--- src/rtl/axi4_sram_bridge.sv ---
// axi4_sram_bridge: AXI4 slave that maps 64-bit INCR bursts onto a two-port
// (W0 write / R0 read) synchronous SRAM macro with byte-masked writes and a
// one-cycle registered-address read latency. The macro shares this block's clock.
module axi4_sram_bridge #(
  parameter int unsigned ID_W   = 4,
  parameter int unsigned ADDR_W = 32,
  parameter int unsigned MEM_AW = 25
) (
  input  logic              clock,
  input  logic              reset,

  input  logic              aw_valid,
  output logic              aw_ready,
  input  logic [ID_W-1:0]   aw_id,
  input  logic [ADDR_W-1:0] aw_addr,
  input  logic [7:0]        aw_len,
  input  logic [2:0]        aw_size,
  input  logic [1:0]        aw_burst,

  input  logic              w_valid,
  output logic              w_ready,
  input  logic [63:0]       w_data,
  input  logic [7:0]        w_strb,
  input  logic              w_last,

  output logic              b_valid,
  input  logic              b_ready,
  output logic [ID_W-1:0]   b_id,
  output logic [1:0]        b_resp,

  input  logic              ar_valid,
  output logic              ar_ready,
  input  logic [ID_W-1:0]   ar_id,
  input  logic [ADDR_W-1:0] ar_addr,
  input  logic [7:0]        ar_len,
  input  logic [2:0]        ar_size,
  input  logic [1:0]        ar_burst,

  output logic              r_valid,
  input  logic              r_ready,
  output logic [ID_W-1:0]   r_id,
  output logic [63:0]       r_data,
  output logic [1:0]        r_resp,
  output logic              r_last,

  output logic [MEM_AW-1:0] W0_addr,
  output logic              W0_en,
  output logic [63:0]       W0_data,
  output logic [7:0]        W0_mask,

  output logic [MEM_AW-1:0] R0_addr,
  output logic              R0_en,
  input  logic [63:0]       R0_data
);

  localparam int unsigned LEN_W = 8;

  localparam logic [1:0] RESP_OKAY   = 2'b00;
  localparam logic [1:0] RESP_SLVERR = 2'b10;
  localparam logic [1:0] BURST_INCR  = 2'b01;
  localparam logic [2:0] SIZE_8B     = 3'd3;

  typedef enum logic [1:0] {
    W_IDLE = 2'd0,
    W_DATA = 2'd1,
    W_RESP = 2'd2
  } w_state_e;

  typedef enum logic [1:0] {
    R_IDLE  = 2'd0,
    R_ISSUE = 2'd1,
    R_CAPT  = 2'd2,
    R_DATA  = 2'd3
  } r_state_e;

  // ---------------------------------------------------------------------------
  // Write channel state
  // ---------------------------------------------------------------------------
  w_state_e          w_state;
  logic [ID_W-1:0]   w_id_q;
  logic [MEM_AW-1:0] w_idx_q;
  logic [LEN_W-1:0]  w_len_q;
  logic [LEN_W-1:0]  w_beat_q;
  logic              w_legal_q;
  logic              w_err_q;

  logic              w_hs_c;
  logic              w_final_c;
  logic              aw_legal_c;

  // ---------------------------------------------------------------------------
  // Read channel state
  // ---------------------------------------------------------------------------
  r_state_e          r_state;
  logic [MEM_AW-1:0] r_idx_q;
  logic [LEN_W-1:0]  r_len_q;
  logic [LEN_W-1:0]  r_beat_q;
  logic              r_legal_q;

  logic              r_final_c;
  logic              ar_legal_c;

  // Address bits outside the word index are intentionally ignored.
  logic              unused_ok;
  assign unused_ok = &{1'b0, aw_addr, ar_addr};

  // Burst legality and beat bookkeeping.
  assign aw_legal_c = (aw_burst == BURST_INCR) && (aw_size == SIZE_8B);
  assign ar_legal_c = (ar_burst == BURST_INCR) && (ar_size == SIZE_8B);
  assign w_hs_c     = w_valid && w_ready;
  assign w_final_c  = (w_beat_q == w_len_q);
  assign r_final_c  = (r_beat_q == r_len_q);

  // SRAM write port: each accepted W beat is written in its own cycle;
  // illegal bursts consume beats without touching the array.
  assign W0_en   = w_hs_c && w_legal_q;
  assign W0_addr = w_idx_q;
  assign W0_data = w_data;
  assign W0_mask = w_strb;

  // SRAM read port: a pending read yields to a write beat in the same cycle,
  // which also makes a later read of the same word observe the new data.
  assign R0_en   = (r_state == R_ISSUE) && r_legal_q && !W0_en;
  assign R0_addr = r_idx_q;

  // Write FSM: accept AW, stream W beats into W0, then hold the B response.
  always_ff @(posedge clock) begin
    if (reset) begin
      w_state   <= W_IDLE;
      aw_ready  <= 1'b0;
      w_ready   <= 1'b0;
      b_valid   <= 1'b0;
      b_id      <= '0;
      b_resp    <= RESP_OKAY;
      w_id_q    <= '0;
      w_idx_q   <= '0;
      w_len_q   <= '0;
      w_beat_q  <= '0;
      w_legal_q <= 1'b0;
      w_err_q   <= 1'b0;
    end else begin
      case (w_state)
        W_IDLE: begin
          aw_ready <= 1'b1;
          if (aw_valid && aw_ready) begin
            aw_ready  <= 1'b0;
            w_ready   <= 1'b1;
            w_id_q    <= aw_id;
            w_idx_q   <= aw_addr[MEM_AW+2:3];
            w_len_q   <= aw_len;
            w_beat_q  <= '0;
            w_legal_q <= aw_legal_c;
            w_err_q   <= 1'b0;
            w_state   <= W_DATA;
          end
        end

        W_DATA: begin
          if (w_hs_c) begin
            w_idx_q  <= w_idx_q + MEM_AW'(1);
            w_beat_q <= w_beat_q + LEN_W'(1);
            if (w_final_c) begin
              // Beat count alone ends the burst; a missing w_last is an error.
              w_ready <= 1'b0;
              b_valid <= 1'b1;
              b_id    <= w_id_q;
              b_resp  <= (!w_legal_q || w_err_q || !w_last) ? RESP_SLVERR : RESP_OKAY;
              w_state <= W_RESP;
            end else if (w_last) begin
              // Early w_last is flagged but does not shorten the burst.
              w_err_q <= 1'b1;
            end
          end
        end

        W_RESP: begin
          if (b_ready) begin
            b_valid  <= 1'b0;
            aw_ready <= 1'b1;
            w_state  <= W_IDLE;
          end
        end

        default: begin
          aw_ready <= 1'b0;
          w_ready  <= 1'b0;
          b_valid  <= 1'b0;
          w_state  <= W_IDLE;
        end
      endcase
    end
  end

  // Read FSM: issue one SRAM read per beat, capture it, then present it on R.
  always_ff @(posedge clock) begin
    if (reset) begin
      r_state   <= R_IDLE;
      ar_ready  <= 1'b0;
      r_valid   <= 1'b0;
      r_id      <= '0;
      r_data    <= '0;
      r_resp    <= RESP_OKAY;
      r_last    <= 1'b0;
      r_idx_q   <= '0;
      r_len_q   <= '0;
      r_beat_q  <= '0;
      r_legal_q <= 1'b0;
    end else begin
      case (r_state)
        R_IDLE: begin
          ar_ready <= 1'b1;
          if (ar_valid && ar_ready) begin
            ar_ready  <= 1'b0;
            r_id      <= ar_id;
            r_idx_q   <= ar_addr[MEM_AW+2:3];
            r_len_q   <= ar_len;
            r_beat_q  <= '0;
            r_legal_q <= ar_legal_c;
            r_state   <= R_ISSUE;
          end
        end

        R_ISSUE: begin
          // Stalled for as long as the write port is busy this cycle.
          if (!W0_en) begin
            r_state <= R_CAPT;
          end
        end

        R_CAPT: begin
          // r_data doubles as the capture register for the SRAM read data.
          r_valid <= 1'b1;
          r_data  <= r_legal_q ? R0_data : '0;
          r_resp  <= r_legal_q ? RESP_OKAY : RESP_SLVERR;
          r_last  <= r_final_c;
          r_state <= R_DATA;
        end

        R_DATA: begin
          if (r_ready) begin
            r_valid <= 1'b0;
            r_last  <= 1'b0;
            if (r_final_c) begin
              ar_ready <= 1'b1;
              r_state  <= R_IDLE;
            end else begin
              r_idx_q  <= r_idx_q + MEM_AW'(1);
              r_beat_q <= r_beat_q + LEN_W'(1);
              r_state  <= R_ISSUE;
            end
          end
        end

        default: begin
          ar_ready <= 1'b0;
          r_valid  <= 1'b0;
          r_state  <= R_IDLE;
        end
      endcase
    end
  end

endmodule

--- config.mk ---
export PLATFORM = ihp-sg13g2
export DESIGN_NAME = axi4_sram_bridge
export DESIGN_NICKNAME = d
export VERILOG_FILES = /design/src/rtl/axi4_sram_bridge.sv
export SDC_FILE = /design/constraint.sdc
export NUM_CORES = 1
export LEC_CHECK = 0
export BUFFER_PORTS_ARGS = -buffer_cell sg13g2_buf_2
export CORE_MARGIN = 20
export CORE_UTILIZATION = 45
export DETAILED_ROUTE_END_ITERATION = 6
export GPL_ROUTABILITY_DRIVEN = 0
export GPL_TIMING_DRIVEN = 0
export PLACE_DENSITY = 0.79
export SYNTH_ARGS = -nofsm -noshare
export SYNTH_HDL_FRONTEND = slang
export SYNTH_SLANG_ARGS = --single-unit
--- constraint.sdc ---
create_clock -name clock -period 1.5 [get_ports clock]
set_input_delay 0.075 -clock clock [delete_from_list [all_inputs] [get_ports clock]]
set_output_delay 0.075 -clock clock [all_outputs]
set_load 0.1 [all_outputs]
--- ihp-sg13g2_excerpts/config.mk ---
# Excerpt of ihp-sg13g2/config.mk
# A value set with ?= is a default, which the design's own settings replace.
export DONT_USE_CELLS += \
sg13g2_lgcp_1 \
sg13g2_sighold \
sg13g2_slgcp_1 \
sg13g2_dfrbp_2
export MIN_ROUTING_LAYER    ?= Metal2
export MAX_ROUTING_LAYER    ?= Metal5
--- ihp-sg13g2_excerpts/tech.lef ---
# Excerpt of ihp-sg13g2/lef/sg13g2_tech.lef
LAYER Metal2
  TYPE ROUTING ;
  DIRECTION VERTICAL ;
  PITCH 0.48 ;
  WIDTH 0.20 ;
END Metal2
LAYER Metal3
  TYPE ROUTING ;
  DIRECTION HORIZONTAL ;
  PITCH 0.42 ;
  WIDTH 0.20 ;
END Metal3
LAYER Metal4
  TYPE ROUTING ;
  DIRECTION VERTICAL ;
  PITCH 0.48 ;
  WIDTH 0.20 ;
END Metal4
LAYER Metal5
  TYPE ROUTING ;
  DIRECTION HORIZONTAL ;
  PITCH 0.42 ;
  WIDTH 0.20 ;
END Metal5
# Excerpt of ihp-sg13g2/lef/sg13g2_stdcell.lef
SITE CoreSite
  CLASS CORE ;
  SIZE 0.48 BY 3.78 ;
END CoreSite
--- ihp-sg13g2_excerpts/setRC.tcl ---
# Excerpt of ihp-sg13g2/setRC.tcl
# Resistance in kohm and capacitance in pF, per um of wire. Final timing uses extracted values instead.
set_layer_rc -layer Metal2 -resistance 2.53519E-03 -capacitance 1.69121E-04
set_layer_rc -layer Metal3 -resistance 1.54329E-03 -capacitance 1.82832E-04
set_layer_rc -layer Metal4 -resistance 6.31424E-04 -capacitance 1.66454E-04
set_layer_rc -layer Metal5 -resistance 6.84051E-04 -capacitance 8.57431E-05
set_wire_rc -signal -resistance 2.07259E-03 -capacitance 1.73072E-04
set_wire_rc -clock -resistance 2.48603E-03 -capacitance 1.44812E-04
--- ihp-sg13g2_excerpts/cells.lib ---
/* Parts of the Liberty data used for synthesis and timing (excerpt, values as in the source).
   Cells: for some kinds of gate, the type with the most instances after synthesis (run 1). It also
   covers part of the worst setup path after synthesis (run 1). Delay tables are given for some arcs
   of that path, cut to the rows and columns near its slews and loads. Of an arc's conditions, only
   those that set its delay on the path are kept. Further tables are examples, with their first few
   index points only. Other cells, attributes and tables are omitted. */
/* ihp-sg13g2/lib/sg13g2_stdcell_typ_1p20V_25C.lib */
library (sg13g2_stdcell_typ_1p20V_25C) {
  delay_model : table_lookup;
  capacitive_load_unit (1,pf);
  leakage_power_unit : "1pW";
  time_unit : "1ns";
  voltage_unit : "1V";
  input_threshold_pct_fall : 50;
  input_threshold_pct_rise : 50;
  nom_temperature : 25;
  nom_voltage : 1.2;
  output_threshold_pct_fall : 50;
  output_threshold_pct_rise : 50;
  slew_lower_threshold_pct_fall : 20;
  slew_lower_threshold_pct_rise : 20;
  slew_upper_threshold_pct_fall : 80;
  slew_upper_threshold_pct_rise : 80;
  operating_conditions (sg13g2_stdcell_typ_1p20V_25C) {
    process : 1;
    temperature : 25;
    voltage : 1.2;
  }
  power_lut_template (POWER_7x7ds1) {
    variable_1 : input_transition_time;
    variable_2 : total_output_net_capacitance;
  }
  lu_table_template (TIMING_DELAY_7x7ds1) {
    variable_1 : input_net_transition;
    variable_2 : total_output_net_capacitance;
  }
  power_lut_template (passive_POWER_7x1ds1) {
    variable_1 : input_transition_time;
  }
  cell (sg13g2_a21oi_1) {
    area : 9.072;
    cell_leakage_power : 114.477;
    pin (Y) {
      direction : "output";
      function : "!((A1*A2)+B1)";
      max_capacitance : 0.3;
      internal_power () {
        related_pin : "B1";
        rise_power (POWER_7x7ds1) {
          index_1 ("0.0186, 0.0966");
          index_2 ("0.001, 0.0234, 0.039");
          values ( \
            "0.00220478, 0.00264468, 0.0026041", \
            "0.00214634, 0.00240001, 0.00244723" \
          );
        }
      }
    }
    pin (A1) {
      direction : "input";
      capacitance : 0.00301392;
      rise_capacitance : 0.00298592;
      fall_capacitance : 0.00304192;
    }
    pin (A2) {
      direction : "input";
      capacitance : 0.00304949;
      rise_capacitance : 0.00309582;
      fall_capacitance : 0.00300316;
    }
    pin (B1) {
      direction : "input";
      capacitance : 0.00287829;
      rise_capacitance : 0.0029488;
      fall_capacitance : 0.00280779;
    }
  }
  cell (sg13g2_a221oi_1) {
    area : 14.5152;
    pin (Y) {
      direction : "output";
      function : "!((A1*A2)+(B1*B2)+C1)";
      max_capacitance : 0.3;
      timing () {
        related_pin : "A2";
        timing_sense : negative_unate;
        timing_type : combinational;
        when : "(A1 * B1 * !B2 * !C1)";
        cell_rise (TIMING_DELAY_7x7ds1) {
          index_1 ("0.0186, 0.0966");
          index_2 ("0.001, 0.0234");
          values ( \
            "0.118621, 0.318279", \
            "0.148888, 0.349803" \
          );
        }
      }
    }
    pin (A1) {
      direction : "input";
      capacitance : 0.00296655;
      rise_capacitance : 0.00294125;
      fall_capacitance : 0.00299185;
    }
    pin (A2) {
      direction : "input";
      capacitance : 0.00300247;
      rise_capacitance : 0.00305076;
      fall_capacitance : 0.00295419;
    }
    pin (B1) {
      direction : "input";
      capacitance : 0.00292453;
      rise_capacitance : 0.00291621;
      fall_capacitance : 0.00293285;
    }
    pin (B2) {
      direction : "input";
      capacitance : 0.00302059;
      rise_capacitance : 0.00308525;
      fall_capacitance : 0.00295594;
    }
    pin (C1) {
      direction : "input";
      capacitance : 0.0028559;
      rise_capacitance : 0.00293337;
      fall_capacitance : 0.00277843;
    }
  }
  cell (sg13g2_buf_1) {
    area : 7.2576;
    cell_leakage_power : 110.317;
    pin (X) {
      direction : "output";
      function : "A";
      max_capacitance : 0.3;
    }
    pin (A) {
      direction : "input";
      capacitance : 0.00226339;
      rise_capacitance : 0.00229273;
      fall_capacitance : 0.00223405;
    }
  }
  cell (sg13g2_buf_4) {
    area : 14.5152;
    pin (X) {
      direction : "output";
      function : "A";
      max_capacitance : 1.2;
      timing () {
        related_pin : "A";
        timing_sense : positive_unate;
        timing_type : combinational;
        cell_rise (TIMING_DELAY_7x7ds1) {
          index_1 ("0.3294, 0.6408, 1.263");
          index_2 ("0.001, 0.0936, 0.156");
          values ( \
            "0.186016, 0.270647, 0.313167", \
            "0.250398, 0.343617, 0.387176", \
            "0.343592, 0.452729, 0.497676" \
          );
        }
      }
    }
    pin (A) {
      direction : "input";
      capacitance : 0.00370215;
      rise_capacitance : 0.0038592;
      fall_capacitance : 0.00354511;
    }
  }
  cell (sg13g2_dfrbpq_1) {
    area : 48.9888;
    cell_leakage_power : 510.516;
    pin (Q) {
      direction : "output";
      function : "IQ";
      max_capacitance : 0.3;
      timing () {
        related_pin : "CLK";
        timing_sense : non_unate;
        timing_type : rising_edge;
        cell_rise (TIMING_DELAY_7x7ds1) {
          index_1 ("0.0186, 0.0966, 0.174");
          index_2 ("0.0648, 0.108, 0.18");
          values ( \
            "0.336742, 0.456284, 0.655461", \
            "0.374646, 0.494267, 0.693571", \
            "0.400172, 0.519756, 0.718981" \
          );
        }
      }
    }
    pin (CLK) {
      direction : "input";
      capacitance : 0.00276968;
      rise_capacitance : 0.00296935;
      fall_capacitance : 0.00253673;
      internal_power () {
        rise_power (passive_POWER_7x1ds1) {
          index_1 ("0.0186, 0.0966");
          values ( \
            "0.0110468, 0.0106605" \
          );
        }
      }
    }
    pin (D) {
      direction : "input";
      capacitance : 0.00141962;
      rise_capacitance : 0.00140953;
      fall_capacitance : 0.00142972;
    }
    pin (RESET_B) {
      direction : "input";
      capacitance : 0.00508666;
      rise_capacitance : 0.00509659;
      fall_capacitance : 0.00507838;
    }
    ff (IQ,IQN) {
      clear : "RESET_B'";
      clocked_on : "CLK";
      next_state : "D";
    }
  }
  cell (sg13g2_nand2_1) {
    area : 7.2576;
    cell_leakage_power : 81.2456;
    pin (Y) {
      direction : "output";
      function : "!(A*B)";
      max_capacitance : 0.3;
    }
    pin (A) {
      direction : "input";
      capacitance : 0.00288593;
      rise_capacitance : 0.00292764;
      fall_capacitance : 0.00284422;
    }
    pin (B) {
      direction : "input";
      capacitance : 0.00297812;
      rise_capacitance : 0.00309603;
      fall_capacitance : 0.0028602;
    }
  }
  cell (sg13g2_xnor2_1) {
    area : 14.5152;
    pin (Y) {
      direction : "output";
      function : "!(A^B)";
      max_capacitance : 0.3;
      timing () {
        related_pin : "B";
        timing_sense : non_unate;
        timing_type : combinational;
        cell_fall (TIMING_DELAY_7x7ds1) {
          index_1 ("0.0186, 0.0966, 0.174");
          index_2 ("0.001, 0.0234");
          values ( \
            "0.0417193, 0.137047", \
            "0.0675306, 0.173567", \
            "0.0833229, 0.204682" \
          );
        }
      }
    }
    pin (A) {
      direction : "input";
      capacitance : 0.00562179;
      rise_capacitance : 0.00565498;
      fall_capacitance : 0.0055886;
    }
    pin (B) {
      direction : "input";
      capacitance : 0.00508831;
      rise_capacitance : 0.00510961;
      fall_capacitance : 0.00506701;
    }
  }
}
Yosys cells after proc, flatten, opt, wreduce, memory -nomap -nowiden --
Cells that the tools add are included.
Word-level totals: flip-flop bits (word level) 175, bits in latches 0, memory bits (writable) 0, memory bits (read-only) 0, input bits 242, output and inout port bits 206, word-level logic and storage cells 133, memories kept 0
Operators by class: add/sub/neg operators 4, multiply operators 0, div/mod/pow operators 0, order comparisons 0, equality and inequality tests 22, shifts and indexed selects 0, mux-type cells 50, bitwise logic cells 3, reduce and logical (&&, ||, !) cells 31
Operators with widths (number):
- two-way mux 25 bit | 5
- case mux 25 bit (2 select lines) | 2
- two-way mux 64 bit | 1
- adder 25 x 1 -> 25 bit (second input constant) | 2
- two-way mux 8 bit | 5
- case mux 8 bit (2 select lines) | 2
- != test 2 bit (second input constant) | 11
- two-way mux 2 bit | 9
- two-way mux 1 bit | 17
- adder 8 x 1 -> 8 bit (second input constant) | 2
- equality test 8 bit | 2
- AND reduction 4 bit | 4
- AND reduction 3 bit | 4
- case mux 1 bit (3 select lines) | 3
- equality test 2 x 1 -> 1 bit (second input constant) | 4
- logical AND 1 bit | 8
- case mux 1 bit (2 select lines) | 4
- case mux 2 bit (4 select lines) | 1
- AND reduction 2 bit | 4
- equality test 2 bit (second input constant) | 3
- equality test 3 x 2 -> 1 bit (second input constant) | 2
- case mux 2 bit (3 select lines) | 1
- nonzero test 2 bit | 3
- AND reduction 5 bit | 1
- other kinds (4) | 10

Logic depth before layout (Yosys ltp) --
Gate-level depths: netlist (run 1).
depth in word-level cells 4, gate-level depth with buffers 10, mapped depth without buffers 6

Worst setup path before layout (run 1) --
No wires, ideal clock.
path kind register to register, start register w_idx_q[0], in the netlist W0_addr[0], end register w_idx_q[24], in the netlist W0_addr[24], setup time 0.138 ns, data arrival time 1.776 ns, data required time 1.362 ns, setup slack -0.414 ns, cell stages (with the launch flop) 11, buffers on the path 4, clock period less this slack 1.914 ns, cell sequence dfrbpq_1 buf_4 and4_1 buf_2 nand4_1 buf_2 or3_1 buf_2 nor4_1 xnor2_1 a221oi_1
Between the ends: cells in the longest elaborated chain, start to end 3
Ends and longest elaborated chain:
- start, declared | line 81 | logic [MEM_AW-1:0] w_idx_q;
- start signal, assigned | line 149 | w_idx_q <= aw_addr[MEM_AW+2:3];
- start signal, assigned | line 160 | w_idx_q <= w_idx_q + MEM_AW'(1);
- adder 25 x 1 -> 25 bit | line 160
- two-way mux 25 bit | line 159 | if (w_hs_c) begin
- case mux 25 bit (2 select lines) | line 142 | case (w_state)
No other way between the ends. The select of a mux whose other input is x is not followed. A chain may end at the register's enable or synchronous reset.

Worst setup path after layout (run 1) --
start register w_idx_q[1], in the netlist W0_addr[1], end register w_idx_q[23], in the netlist W0_addr[23]
The elaborated chain is that of the path after synthesis.

The excerpt's cells in the synthesized netlist (run 1) --
Instances and area:
- dfrbpq_1 | number 173, total area 8475.1 sq um
- a21oi_1 | number 169, total area 1533.2 sq um
- buf_1 | number 156, total area 1132.2 sq um
- nand2_1 | number 152, total area 1103.2 sq um
- a221oi_1 | number 20, total area 290.3 sq um
- xnor2_1 | number 18, total area 261.3 sq um
- buf_4 | number 2, total area 29.0 sq um
- types not in the excerpt (25) | number 427, total area 4056.4 sq um
- all cells | number 1117, total area 16880.5 sq um

Slew, load and delay along the worst setup path after synthesis (run 1) --
No wires, ideal clock.
Launch: path kind register to register, clock arrival at the launching flip-flop 0.0000 ns
Arcs:
- dfrbpq_1 | arc CLK to Q, edges rise to rise, input transition 0.0000 ns, fanout 2, load 0.1039 pF, cell delay 0.4358 ns
- buf_4 | arc A to X, edges rise to rise, input transition 0.4256 ns, fanout 7, load 0.0195 pF, cell delay 0.2234 ns
- and4_1 | arc A to X, edges rise to rise, input transition 0.0544 ns, fanout 1, load 0.0027 pF, cell delay 0.1338 ns
- buf_2 | arc A to X, edges rise to rise, input transition 0.0477 ns, fanout 5, load 0.0160 pF, cell delay 0.0931 ns
- nand4_1 | arc D to Y, edges rise to fall, input transition 0.0450 ns, fanout 1, load 0.0026 pF, cell delay 0.1043 ns
- buf_2 | arc A to X, edges fall to fall, input transition 0.1328 ns, fanout 10, load 0.0296 pF, cell delay 0.1483 ns
- or3_1 | arc B to X, edges fall to fall, input transition 0.0598 ns, fanout 1, load 0.0026 pF, cell delay 0.1483 ns
- buf_2 | arc A to X, edges fall to fall, input transition 0.0333 ns, fanout 4, load 0.0117 pF, cell delay 0.0823 ns
- nor4_1 | arc A to Y, edges fall to rise, input transition 0.0316 ns, fanout 1, load 0.0051 pF, cell delay 0.1690 ns
- xnor2_1 | arc B to Y, edges rise to fall, input transition 0.1565 ns, fanout 1, load 0.0030 pF, cell delay 0.0900 ns
- a221oi_1 | arc A2 to Y, edges fall to rise, input transition 0.0843 ns, fanout 1, load 0.0014 pF, cell delay 0.1478 ns
At the end point: data arrival time 1.7760 ns, data required time 1.3618 ns, setup slack -0.4143 ns

==> reports/results.ini, run 1 <==
[run_status]
status = finished with violations
violations = fanout limit

[floorplan]
tap_cells = 0
ios = 448
die_area_um2 = 54600
start_util_pct = 46.2
core.rowCount = 50
die_w_um = 234
core_um2 = 36600
fp.dieH_um = 234

[global_routing]
grt_pass1_wl_mm = 84.4
grt_pass1_vias = 10800
antenna_found_initial = 0
grt_usage_pct = 13.7
overflow = 0
grt_max_degree = 17

[route]
wl_per_cell_um = 30.4
first_pass_iters = 5
antenna_left = 0
via_per_inst = 5.74
num_vias = 11300
drt-total-wl_mm = 59.7
remaining_drc_errors = 0
drt_iter0_drc = 914

[placed_design]
port_buffers = 358
dp_hpwl_mm = 42.8
placed_cell_area_um2 = 22000
dp_cells = 1719

[synth]
syn_area_um2 = 16900
syn_inst = 1117
synth_seq_cells = 173
synthDistinctLibCells = 32
synth_top_cell_by_area = dfrbpq_1
yosysSeqAreaShare_pct = 50.2
yosys_warnings = 1
syn_area_per_cell_um2 = 15.1
yosys-top-cells-area = dfrbpq_1 (50%), a21oi_1 (9.1%), buf_1 (6.7%)
netlist.area_leader.share_pct = 50.2

[worst_setup_path]
cp_top_family = simple AND/OR/NAND/NOR gates
endpoint_kind = register
r2r_slack_ns = 0.02
cp.arrival_ns = 1.72
worstPathCellList = and4_2 -> nand4_1 -> buf_2 -> or3_1 -> or3_1 -> a221oi_1 -> a21oi_1
cp.required_ns = 1.74
crit_type = register to register
max_stage_delay_ns = 0.22
setup.worst_path.start = W0_addr[1]
regToRegStartpoint = W0_addr[1]
critPathMaxFanout = 6
worst_setup_path_start_kind = register
cpMostUsedCell = or3_1
critPathSlowestCell = and4_2
path_buf_inv = 1

[clock_network]
clkLatencyLatePin_ns = 0.37
tritoncts = built
cts.sinks = 173
htreeDepth = 5
root_buffer = buf_8
clk_pin_slew_worst_paths_ns = 0.03
cts_buffers = 49
cts_buffer_depth = 3

[timing]
slew_violations = 0
setup-tns-final_ns = 0
fanout_violations = 1
min_period_over_period_pct = 98.9
min_period_ns = 1.48
worstMarginPinSlew_ns = 0.293
max_slew_margin_pct = 88.3
fmaxAchievable_ghz = 0.674
hold_violations = 0
setup_viol = 0
skew_ns = 0.00842

[layout]
nNetsFinal = 2197
diodes = 0
final_area_um2 = 26500
final_util_pct = 72.6
area_growth_syn_to_layout_pct = 57.3
fin_cells = 1966
drive_above_1_share_pct = 26.0

[min_path]
min_path_type = primary input to register
hp-start = aw_addr[22]

[power_and_ir_drop]
power_density_nw_per_um2 = 522
peakVddDrop_uv = 12000
power_leakage_nw = 841

[run]
max_cap_viol_count = 0

-- synth_stat cells --
cell type	count
a21o_1	3
a21oi_1	169
a221oi_1	20
a22oi_1	17
and2_1	20
and3_1	10
and4_1	10
buf_1	156
buf_2	14
buf_4	2
buf_8	5
dfrbpq_1	173
inv_1	32
mux2_1	9
nand2_1	152
nand2b_1	9
nand3_1	89
nand3b_1	6
nand4_1	15
nor2_1	58
nor2b_1	11
nor3_1	33
nor4_1	6
nor4_2	1
o21ai_1	51
or2_1	16
or3_1	3
or4_1	1
tiehi	1
tielo	1
xnor2_1	18
xor2_1	6
-- final cells by class --
class                           count  area [µm²]
Sequential cell                   173        8530
Clock inverter                     13        70.8
Fill cell                        1621       10000
Tie cell                          175        1270
Multi-Input combinational cell    733        6940
Timing Repair Buffer              625        6680
Inverter                           32         174
Buffer                            166        1380
Clock buffer                       49        1500
-- timing repair --
| action | CTS | global route |
|---|---|---|
| endpoints found under the hold margin | 141 | 2 |
| hold buffers | 141 | 3 |
| resized for setup | 41 | 49 |
| endpoints found under the setup margin | 79 | 79 |
| setup buffers | 10 | 43 |
| pin swaps | 4 | 28 |
-- per-layer routing --
metal	share of wire, %	wire length [µm]	up-vias	GRT usage [%]
Metal1	-	-	5403	-
Metal2	52	31200	5280	35.7
Metal3	41	24200	577	19.7
Metal4	6.9	4120	16	1.11
Metal5	0.22	130	-	0
-- sequential cells by signal, indices dropped and copies added (netlist names), 2 cells and up --
| register | flops |
|---|---|
| b_id | 4 |
| R0_addr | 25 |
| r_data | 64 |
| w_beat_q | 8 |
| r_id | 4 |
| r_beat_q | 8 |
| r_len_q | 8 |
| w_id_q | 4 |
| r_state | 2 |
| w_state | 2 |
| w_len_q | 8 |
| W0_addr | 25 |
-- path summary, 6_finish.rpt --
| check | endpoint | depth (start not counted) |
|---|---|---|
| setup / recovery | W0_addr[23] | 7 |
| hold reg to reg | r_data[58] | 2 |
| setup reg to reg | W0_addr[23] | 7 |
| hold / removal | W0_addr[19] | 4 |
-- cells by family after synthesis --
group                     count (synthesis)  share of synthesized area (%)
and+or+nand+nor                         440                           22.5
AOI/OAI and AO/OA                       260                           14.9
buffers and inverters                   209                           9.36
DFF                                     173                           50.2
xor gates and xnor gates                 24                           2.06
muxes                                     9                          0.967
other                                     2                         0.0860
-- cell usage in the layout, fill, tap and decap left out, drive strengths merged --
| cell | count |
|---|---|
| nand3b | 6 |
| nor4 | 7 |
| a22oi | 17 |
| nand2b | 9 |
| dlygate4sd3 | 143 |
| inv | 45 |
| nor2 | 58 |
| nand4 | 15 |
| tiehi | 173 |
| or2 | 16 |
| a21oi | 169 |
| nor3 | 33 |
| and3 | 10 |
| a21o | 3 |
| or4 | 1 |
| dfrbpq | 173 |
| nor2b | 11 |
| nand2 | 152 |
| buf | 697 |
| mux2 | 9 |
| a221oi | 20 |
| and2 | 20 |
| xnor2 | 18 |
| and4 | 10 |
| xor2 | 6 |
| or3 | 3 |
| tielo | 2 |
| o21ai | 51 |
| nand3 | 89 |
-- power by group --
part           internal, W  switching [W]
Sequential         0.00651       0.000116
Clock              0.00319        0.00160
Combinational     0.000798        0.00165
-- worst register-to-register path: cells and delay by family, from the launching register on --
kind	cells	stage delay, ns
AO/OA/AOI/OAI	2	0.34
buffers and inverters	1	0.11
flip-flops	1	0.21
AND/OR/NAND/NOR	4	0.69
-- per-stage QoR --
stage / worst slack [ns] / power [W] / hold slack [ns]
floorplan: -0.137 / 0.00808 / 0.162
global placement: -0.0440 / 0.00864 / 0.247
detailed placement: -0.459 / 0.00875 / 0.250
CTS: 0.00302 / 0.0137 / 0.000789
global route: -0.0444 / 0.0142 / 0.00163
finish: 0.0160 / 0.0139 / 0.0124
Note: power is estimated with default switching activity, not from simulation.
==> run 2, diff against run 1 <==
--- a/config.mk
+++ b/config.mk
@@ -5,9 +5,10 @@
 export SDC_FILE = /design/constraint.sdc
 export NUM_CORES = 1
 export LEC_CHECK = 0
+export ABC_AREA = 1
 export BUFFER_PORTS_ARGS = -buffer_cell sg13g2_buf_2
 export CORE_MARGIN = 20
-export CORE_UTILIZATION = 45
+export CORE_UTILIZATION = 44
 export DETAILED_ROUTE_END_ITERATION = 6
 export GPL_ROUTABILITY_DRIVEN = 0
 export GPL_TIMING_DRIVEN = 0
==> run 2 against run 1 <==
  * The run ends with fanout limit, setup timing unresolved
  * Sequential cell count unchanged
  * Worst hold slack better by 0.061 ns
  * Critical path depth increased by 11
  * Global-route usage rose by 0.73 points
  * Worst setup slack worse by 0.50 ns
  * Utilization rose by 2.4 points
  * Cell count decreased by 2.3%
  * Synthesized cell count fell by 10%
  * Non-clock buffer count rose by 21
  * Register-to-register slack worse by 0.50 ns
  * Die area down 4.4%
  * Largest power group unchanged
  * Highest routed layer unchanged
==> reports/results.ini, run 2 <==
[power_and_ir_drop]
power_density_nw_per_um2 = 631  ; +21%
peakVddDrop_uv = 22900  ; +92%
power_leakage_nw = 798  ; -5.1%

[timing]
setup_viol = 31  ; +31
skew_ns = 0.0125  ; +0.00406 ns
worstMarginPinSlew_ns = 0.300  ; +0.00759 ns
max_slew_margin_pct = 88.0  ; -0.30 points
fanout_violations = 1  ; unchanged
min_period_ns = 1.98  ; +0.497 ns
fmaxAchievable_ghz = 0.505  ; -25%
hold_violations = 0  ; unchanged
slew_violations = 0  ; unchanged
whs_ns = 0.0735  ; +0.0611 ns
finalWorstSetupSlack_ns = -0.481  ; -0.497 ns
min_period_over_period_pct = 132  ; +33 points
rsz0062_at_grt = yes

[synth]
yosys-top-cells-count = dfrbpq_1 (173), buf_1 (126), a21oi_1 (111)
yosys_most_used_dff = dfrbpq_1
netlist.area_leader.share_pct = 54.2  ; +4.0 points
synth_top_cell_by_area = dfrbpq_1
yosysSeqAreaShare_pct = 54.2  ; +4.0 points
synthDistinctLibCells = 31  ; -3.1%
yosysMostFrequentCell = dfrbpq_1
syn_area_per_cell_um2 = 15.6  ; +2.9%
yosys_warnings = 1  ; unchanged
synth_seq_cells = 173  ; unchanged
syn_inst = 1005  ; -10%
yosys-top-cells-area = dfrbpq_1 (54%), a21oi_1 (6.4%), buf_1 (5.9%)
syn_area_um2 = 15600  ; -7.4%

[worst_setup_path]
worst_r2r_path_depth = 18  ; +11
crit_type = register to register
worst_setup_path_start_kind = register
setup.worst_path.start = W0_addr[0]
critPathSlowestCell = dfrbpq_2
r2r_slack_ns = -0.48  ; -0.50 ns
path_buf_inv = 0  ; -1
cp.arrival_ns = 2.22  ; +0.50 ns
cpMostUsedCell = nand2_2
regToRegStartpoint = W0_addr[0]
cp.required_ns = 1.74  ; about the same
r2r-end = W0_addr[24]
cp_top_family = simple AND/OR/NAND/NOR gates
max_stage_delay_ns = 0.20  ; -0.02 ns
worstPathCellList = nand2_2 -> nor2b_2 -> nand2_2 -> nor2_2 -> nand2_2 -> nor2_2 -> nand2_2 -> nor2_2 -> nand2_2 -> nor2_2 -> nand2_2 -> nor2_2 -> nand2_2 -> nor3_2 -> nand3_1 -> xnor2_1 -> nand2_2 -> a21oi_2
endpoint_kind = register
critPathMaxFanout = 4  ; -2

[layout]
largest_reg_flops = 64  ; unchanged
nNetsFinal = 2150  ; -2.1%
diodes = 0  ; unchanged
area_growth_syn_to_layout_pct = 67.1
final_cell_mix = buf_2 (391), buf_1 (244), tiehi (173)
final_area_um2 = 26100  ; -1.6%
drive_above_1_share_pct = 29.4  ; +3.3 points
largest_register = r_data
final_common_cell = buf_2

[global_routing]
grt_max_degree = 17  ; unchanged
overflow = 0  ; unchanged
grt_pass1_vias = 10500  ; -2.4%
grt_usage_pct = 14.4  ; +0.73 points
grt_pass1_wl_mm = 84.0  ; -0.48%
antenna_found_initial = 0  ; unchanged

[run_status]
status = finished with violations
violations = fanout limit, setup timing

[floorplan]
die_w_um = 229  ; -2.2%
die_area_um2 = 52200  ; -4.4%
core.rowCount = 49  ; -2.0%
ios = 448  ; unchanged
core_um2 = 34900  ; -4.7%
start_util_pct = 44.9  ; -1.3 points
fp.dieH_um = 229  ; -2.2%
tap_cells = 0  ; unchanged

[min_path]
min_to = w_ready
hold_depth = 6  ; +2
min_path_type = primary input to register
hp-start = w_valid

[placed_design]
dp_hpwl_mm = 39.5  ; -7.9%
port_buffers = 358  ; unchanged
placed_cell_area_um2 = 20600  ; -6.0%

[route]
num_vias = 10900  ; -3.2%
remaining_drc_errors = 0  ; unchanged
via_per_inst = 5.68  ; -0.88%
wl_per_cell_um = 31.1  ; +2.4%
drt-total-wl_mm = 59.7  ; about the same
first_pass_iters = 4  ; -1
antenna_left = 0  ; unchanged
drt_iter0_drc = 935  ; +2.3%

[clock_network]
root_buffer = buf_8
clkLatencyLatePin_ns = 0.38  ; about the same
cts_buffers = 49  ; unchanged
cts_buffer_depth = 3  ; unchanged
cts.sinks = 173  ; unchanged
htreeDepth = 5  ; unchanged
clk_pin_slew_worst_paths_ns = 0.03  ; about the same
tritoncts = built

[run]
max_cap_viol_count = 0  ; unchanged

-- run 2: cell count changes in the layout (fill, tap and decap cells not counted), sizes merged, moves of 10 or more --
cell	delta
or2	-16
nand2	-71
nor2	+54
and4	-10
xor2	+10
buf	+15
a21oi	-57
o21ai	+21
nand4	-10
nand3	-59
a221oi	-11
and2	-20
inv	+66
a22oi	+63
-- run 2: area by class of cell --
class	instances	area [µm²]
sequential	173	8510
buffer	129	1120
timing repair buffer	683	7300
tie	175	1270
fill	1370	8720
inverter	98	581
clock inverter	13	70.8
clock buffer	50	1510
multi-input combinational	599	5770
-- run 2: logic make-up (layout without fill, tap and decap cells) --
family	after synthesis	count (layout)	share of synthesized area, %
compound gates	277	277	17.4
xor+xnor	25	25	2.32
buf+inv	231	973	10.2
flops	173	173	54.2
other cells	2	175	0.0929
simple gates	297	297	15.7
-- run 2: worst max path at each step --
stage	endpoint	slack [ns]	depth (start not counted)
2_1_floorplan	R0_addr[24]	-0.51	13
3_3_place_gp	R0_addr[23]	-0.59	11
3_5_place_dp	w_beat_q[1]	-0.98	17
4_1_cts	W0_addr[24]	-0.29	18
5_1_grt	W0_addr[24]	-0.61	18
6_report	W0_addr[24]	-0.48	18
-- run 2: worst register-to-register path, stage delays in order, from the launching register on --
cell      delay (ns)
dfrbpq_2        0.20
nand2_2         0.08
nor2b_2         0.08
nand2_2         0.08
nor2_2          0.08
nand2_2         0.07
nor2_2          0.08
nand2_2         0.07
nor2_2          0.08
nand2_2         0.07
nor2_2          0.08
nand2_2         0.07
nor2_2          0.08
nand2_2         0.08
nor3_2          0.18
nand3_1         0.20
xnor2_1         0.13
nand2_2         0.07
a21oi_2         0.07
-- run 2: metal layers --
metal,share of wire (%),vias to the layer above,global-route usage (%),routed length [µm]
Metal1,-,5104,-,-
Metal5,0.10,-,0,60
Metal4,8.9,6,1.84,5330
Metal2,52,5127,38.7,31300
Metal3,38,678,19.4,23000
-- run 2: repair_timing --
action                                  in CTS  in global routing
pin swaps                                   40                 53
hold buffers                               148                  2
hold endpoints to repair                   151                  2
endpoints found under the setup margin     109                106
gates resized for setup                     77                 73
gates cloned                                 0                  0
setup buffers                              159                 59
-- run 2: metrics by stage --
step           util [%]  total power, W  setup WS (ns)  instances  setup TNS, ns
6_report           75.0          0.0165         -0.481       1920          -7.72
5_1_grt            75.0          0.0169         -0.610       1920         -10.47
3_5_place_dp       59.2          0.0108         -0.975       1595         -40.82
3_3_place_gp       58.0          0.0106         -0.589       1536         -21.04
4_1_cts            74.3          0.0160         -0.289       1934          -5.86
2_1_floorplan         -         0.00980         -0.513       1178          -7.46
-- run 2: power breakdown --
part           total, W  switching [W]  internal (W)
logic           0.00450        0.00306       0.00144
registers       0.00717       0.000288       0.00689
clock network   0.00481        0.00161       0.00320
==> run 3, diff against run 2 <==
--- a/config.mk
+++ b/config.mk
@@ -13,6 +13,7 @@
 export GPL_ROUTABILITY_DRIVEN = 0
 export GPL_TIMING_DRIVEN = 0
 export PLACE_DENSITY = 0.79
+export RECOVER_POWER = 100
 export SYNTH_ARGS = -nofsm -noshare
 export SYNTH_HDL_FRONTEND = slang
 export SYNTH_SLANG_ARGS = --single-unit
==> run 3 against run 2 <==
  * The flow still finishes with violations (fanout limit, setup timing)
  * Power is 0.52% lower
  * Global-route usage stayed put
  * Cell count stayed put
  * Clock skew hardly changed
  * Highest routed layer unchanged
  * Wire length is 0.27% lower
  * Critical endpoint unchanged
  * Via count is 0.65% higher
  * Register-to-register slack hardly changed
  * Clock power hardly changed
  * Cell area is 1.3% lower
  * Fmax is 0.29% higher
  * Largest cell class unchanged
==> reports/results.ini, run 3 (synthesized netlist as in run 2, its figures left out) <==
[power_and_ir_drop]
total_power_w = 0.0164  ; -0.52%
power_leakage_nw = 791  ; -0.91%
power_density_nw_per_um2 = 636  ; +0.77%
peakVddDrop_uv = 23200  ; +1.3%

[timing]
setup_viol = 41  ; +32%
min_period_over_period_pct = 132  ; -0.38 points
fanout_violations = 1  ; unchanged
slew_violations = 0  ; unchanged
finalWorstSetupSlack_ns = -0.475  ; +0.00576 ns
rsz0062_at_grt = yes
fmaxAchievable_ghz = 0.506  ; +0.29%
setup-tns-final_ns = -7.75  ; -0.0288 ns
min_period_ns = 1.97  ; -0.00576 ns
skew_ns = 0.0124  ; -0.0000554 ns
hold_violations = 0  ; unchanged
worstMarginPinSlew_ns = 0.475  ; +0.175 ns
max_slew_margin_pct = 81.0  ; -7.0 points

[global_routing]
grt_pass1_vias = 10500  ; unchanged
grt_max_degree = 17  ; unchanged
grt_pass1_wl_mm = 84.0  ; unchanged
grt_usage_pct = 14.4  ; unchanged
overflow = 0  ; unchanged
antenna_found_initial = 0  ; unchanged

[run_status]
status = finished with violations
violations = fanout limit, setup timing

[layout]
nNetsFinal = 2150  ; unchanged
area_growth_syn_to_layout_pct = 65.0
drive_above_1_share_pct = 20.1  ; -9.3 points
largest_register = r_data
final_common_cell = buf_1
final_cell_mix = buf_1 (420), buf_2 (215), tiehi (173)
diodes = 0  ; unchanged
largest_reg_flops = 64  ; unchanged
final_util_pct = 74.0  ; -0.95 points

[clock_network]
tritoncts = built
clk_pin_slew_worst_paths_ns = 0.03  ; about the same
cts_buffers = 49  ; unchanged
cts_buffer_depth = 3  ; unchanged
htreeDepth = 5  ; unchanged
clkLatencyLatePin_ns = 0.38  ; about the same
cts.sinks = 173  ; unchanged
root_buffer = buf_8

[worst_setup_path]
worstPathCellList = nand2_2 -> nor2b_2 -> nand2_2 -> nor2_2 -> nand2_2 -> nor2_2 -> nand2_2 -> nor2_2 -> nand2_2 -> nor2_2 -> nand2_2 -> nor2_2 -> nand2_2 -> nor3_2 -> nand3_1 -> xnor2_1 -> nand2_2 -> a21oi_2
path_buf_inv = 0  ; unchanged
max_stage_delay_ns = 0.20  ; about the same
regToRegStartpoint = W0_addr[0]
worst_setup_path_start_kind = register
cp.required_ns = 1.74  ; about the same
r2r_slack_ns = -0.47  ; about the same
critPathSlowestCell = dfrbpq_2
endpoint_kind = register
cp_top_family = simple AND/OR/NAND/NOR gates
worst_r2r_path_depth = 18  ; unchanged
cpMostUsedCell = nand2_2
critPathMaxFanout = 4  ; unchanged
setup.worst_path.start = W0_addr[0]
cp.arrival_ns = 2.22  ; about the same
r2r-end = W0_addr[24]
crit_type = register to register

[route]
via_per_inst = 5.72  ; +0.65%
drt-total-wl_mm = 59.5  ; -0.27%
wirelength_metal2_mm = 31.2  ; -0.31%
drt_iter0_drc = 882  ; -5.7%
remaining_drc_errors = 0  ; unchanged
num_vias = 11000  ; +0.65%
metal3WireLength_mm = 22.9  ; -0.27%
antenna_left = 0  ; unchanged
wl_per_cell_um = 31.0  ; -0.27%
first_pass_iters = 5  ; +1
dr_wl_metal4_mm = 5.29  ; -0.79%

[placed_design]
port_buffers = 358  ; unchanged
pre_cts_ws_ns = -0.975  ; unchanged
dp_hpwl_mm = 39.5  ; unchanged

[min_path]
hold_depth = 6  ; unchanged
min_to = w_ready
hp-start = w_valid
min_path_type = primary input to register

[floorplan]
start_util_pct = 44.9  ; unchanged
die_area_um2 = 52200  ; unchanged
core.rowCount = 49  ; unchanged
fp.dieH_um = 229  ; unchanged
ios = 448  ; unchanged
die_w_um = 229  ; unchanged
core_um2 = 34900  ; unchanged
tap_cells = 0  ; unchanged

[run]
max_cap_viol_count = 0  ; unchanged

-- run 3: through the flow --
stage	area (µm²)	cells	hold WS [ns]
3_3_place_gp	20200	1536	0.240
6_report	25800	1920	0.0765
2_1_floorplan	17000	1178	0.174
4_1_cts	25900	1934	0.000483
5_1_grt	25800	1920	0.0620
3_5_place_dp	20600	1595	0.243
-- run 3: area by class of cell --
type                    count  area [µm²]
repair buffers            683        6980
inverters                  98         581
multi-input cells         599        5760
clock buffers              50        1510
plain buffers             129        1120
flip-flops and latches    173        8500
fillers                  1486        9050
clock inverters            13        70.8
tie cells                 175        1270
-- run 3: worst register-to-register path, stage delays in order, from the launching register on --
cell and delay (ns):
dfrbpq_2 0.20, nand2_2 0.08, nor2b_2 0.08, nand2_2 0.08, nor2_2 0.08, nand2_2 0.07
nor2_2 0.08, nand2_2 0.07, nor2_2 0.08, nand2_2 0.07, nor2_2 0.08, nand2_2 0.07
nor2_2 0.08, nand2_2 0.08, nor3_2 0.18, nand3_1 0.20, xnor2_1 0.13, nand2_2 0.07
a21oi_2 0.07
-- run 3: repair_timing --
action	4_1_cts	5_1_grt
endpoints found under the setup margin	109	106
setup buffers	159	59
resized for setup	77	73
endpoints found under the hold margin	151	2
hold buffers	148	2
pin swaps	40	53
-- run 3: worst max path at each step --
stage | endpoint | slack, ns | depth (start not counted)
finish | W0_addr[24] | -0.47 | 18
global placement | R0_addr[23] | -0.59 | 11
global route | W0_addr[24] | -0.61 | 18
detailed placement | w_beat_q[1] | -0.98 | 17
CTS | W0_addr[24] | -0.29 | 18
floorplan | R0_addr[24] | -0.51 | 13
-- run 3: per-layer routing --
metal | up-vias | track usage, % | share of wire (%)
Metal1 | 5103 | - | -
Metal2 | 5218 | 38.7 | 52
Metal3 | 657 | 19.4 | 38
Metal4 | 8 | 1.84 | 8.9
Metal5 | - | 0 | 0.17
-- run 3: power by group --
| group | switching (W) | internal, W | total [W] |
|---|---|---|---|
| sequential | 0.000283 | 0.00689 | 0.00717 |
| combinational | 0.00306 | 0.00136 | 0.00443 |
| clock | 0.00161 | 0.00320 | 0.00480 |
| total | 0.00495 | 0.0114 | 0.0164 |
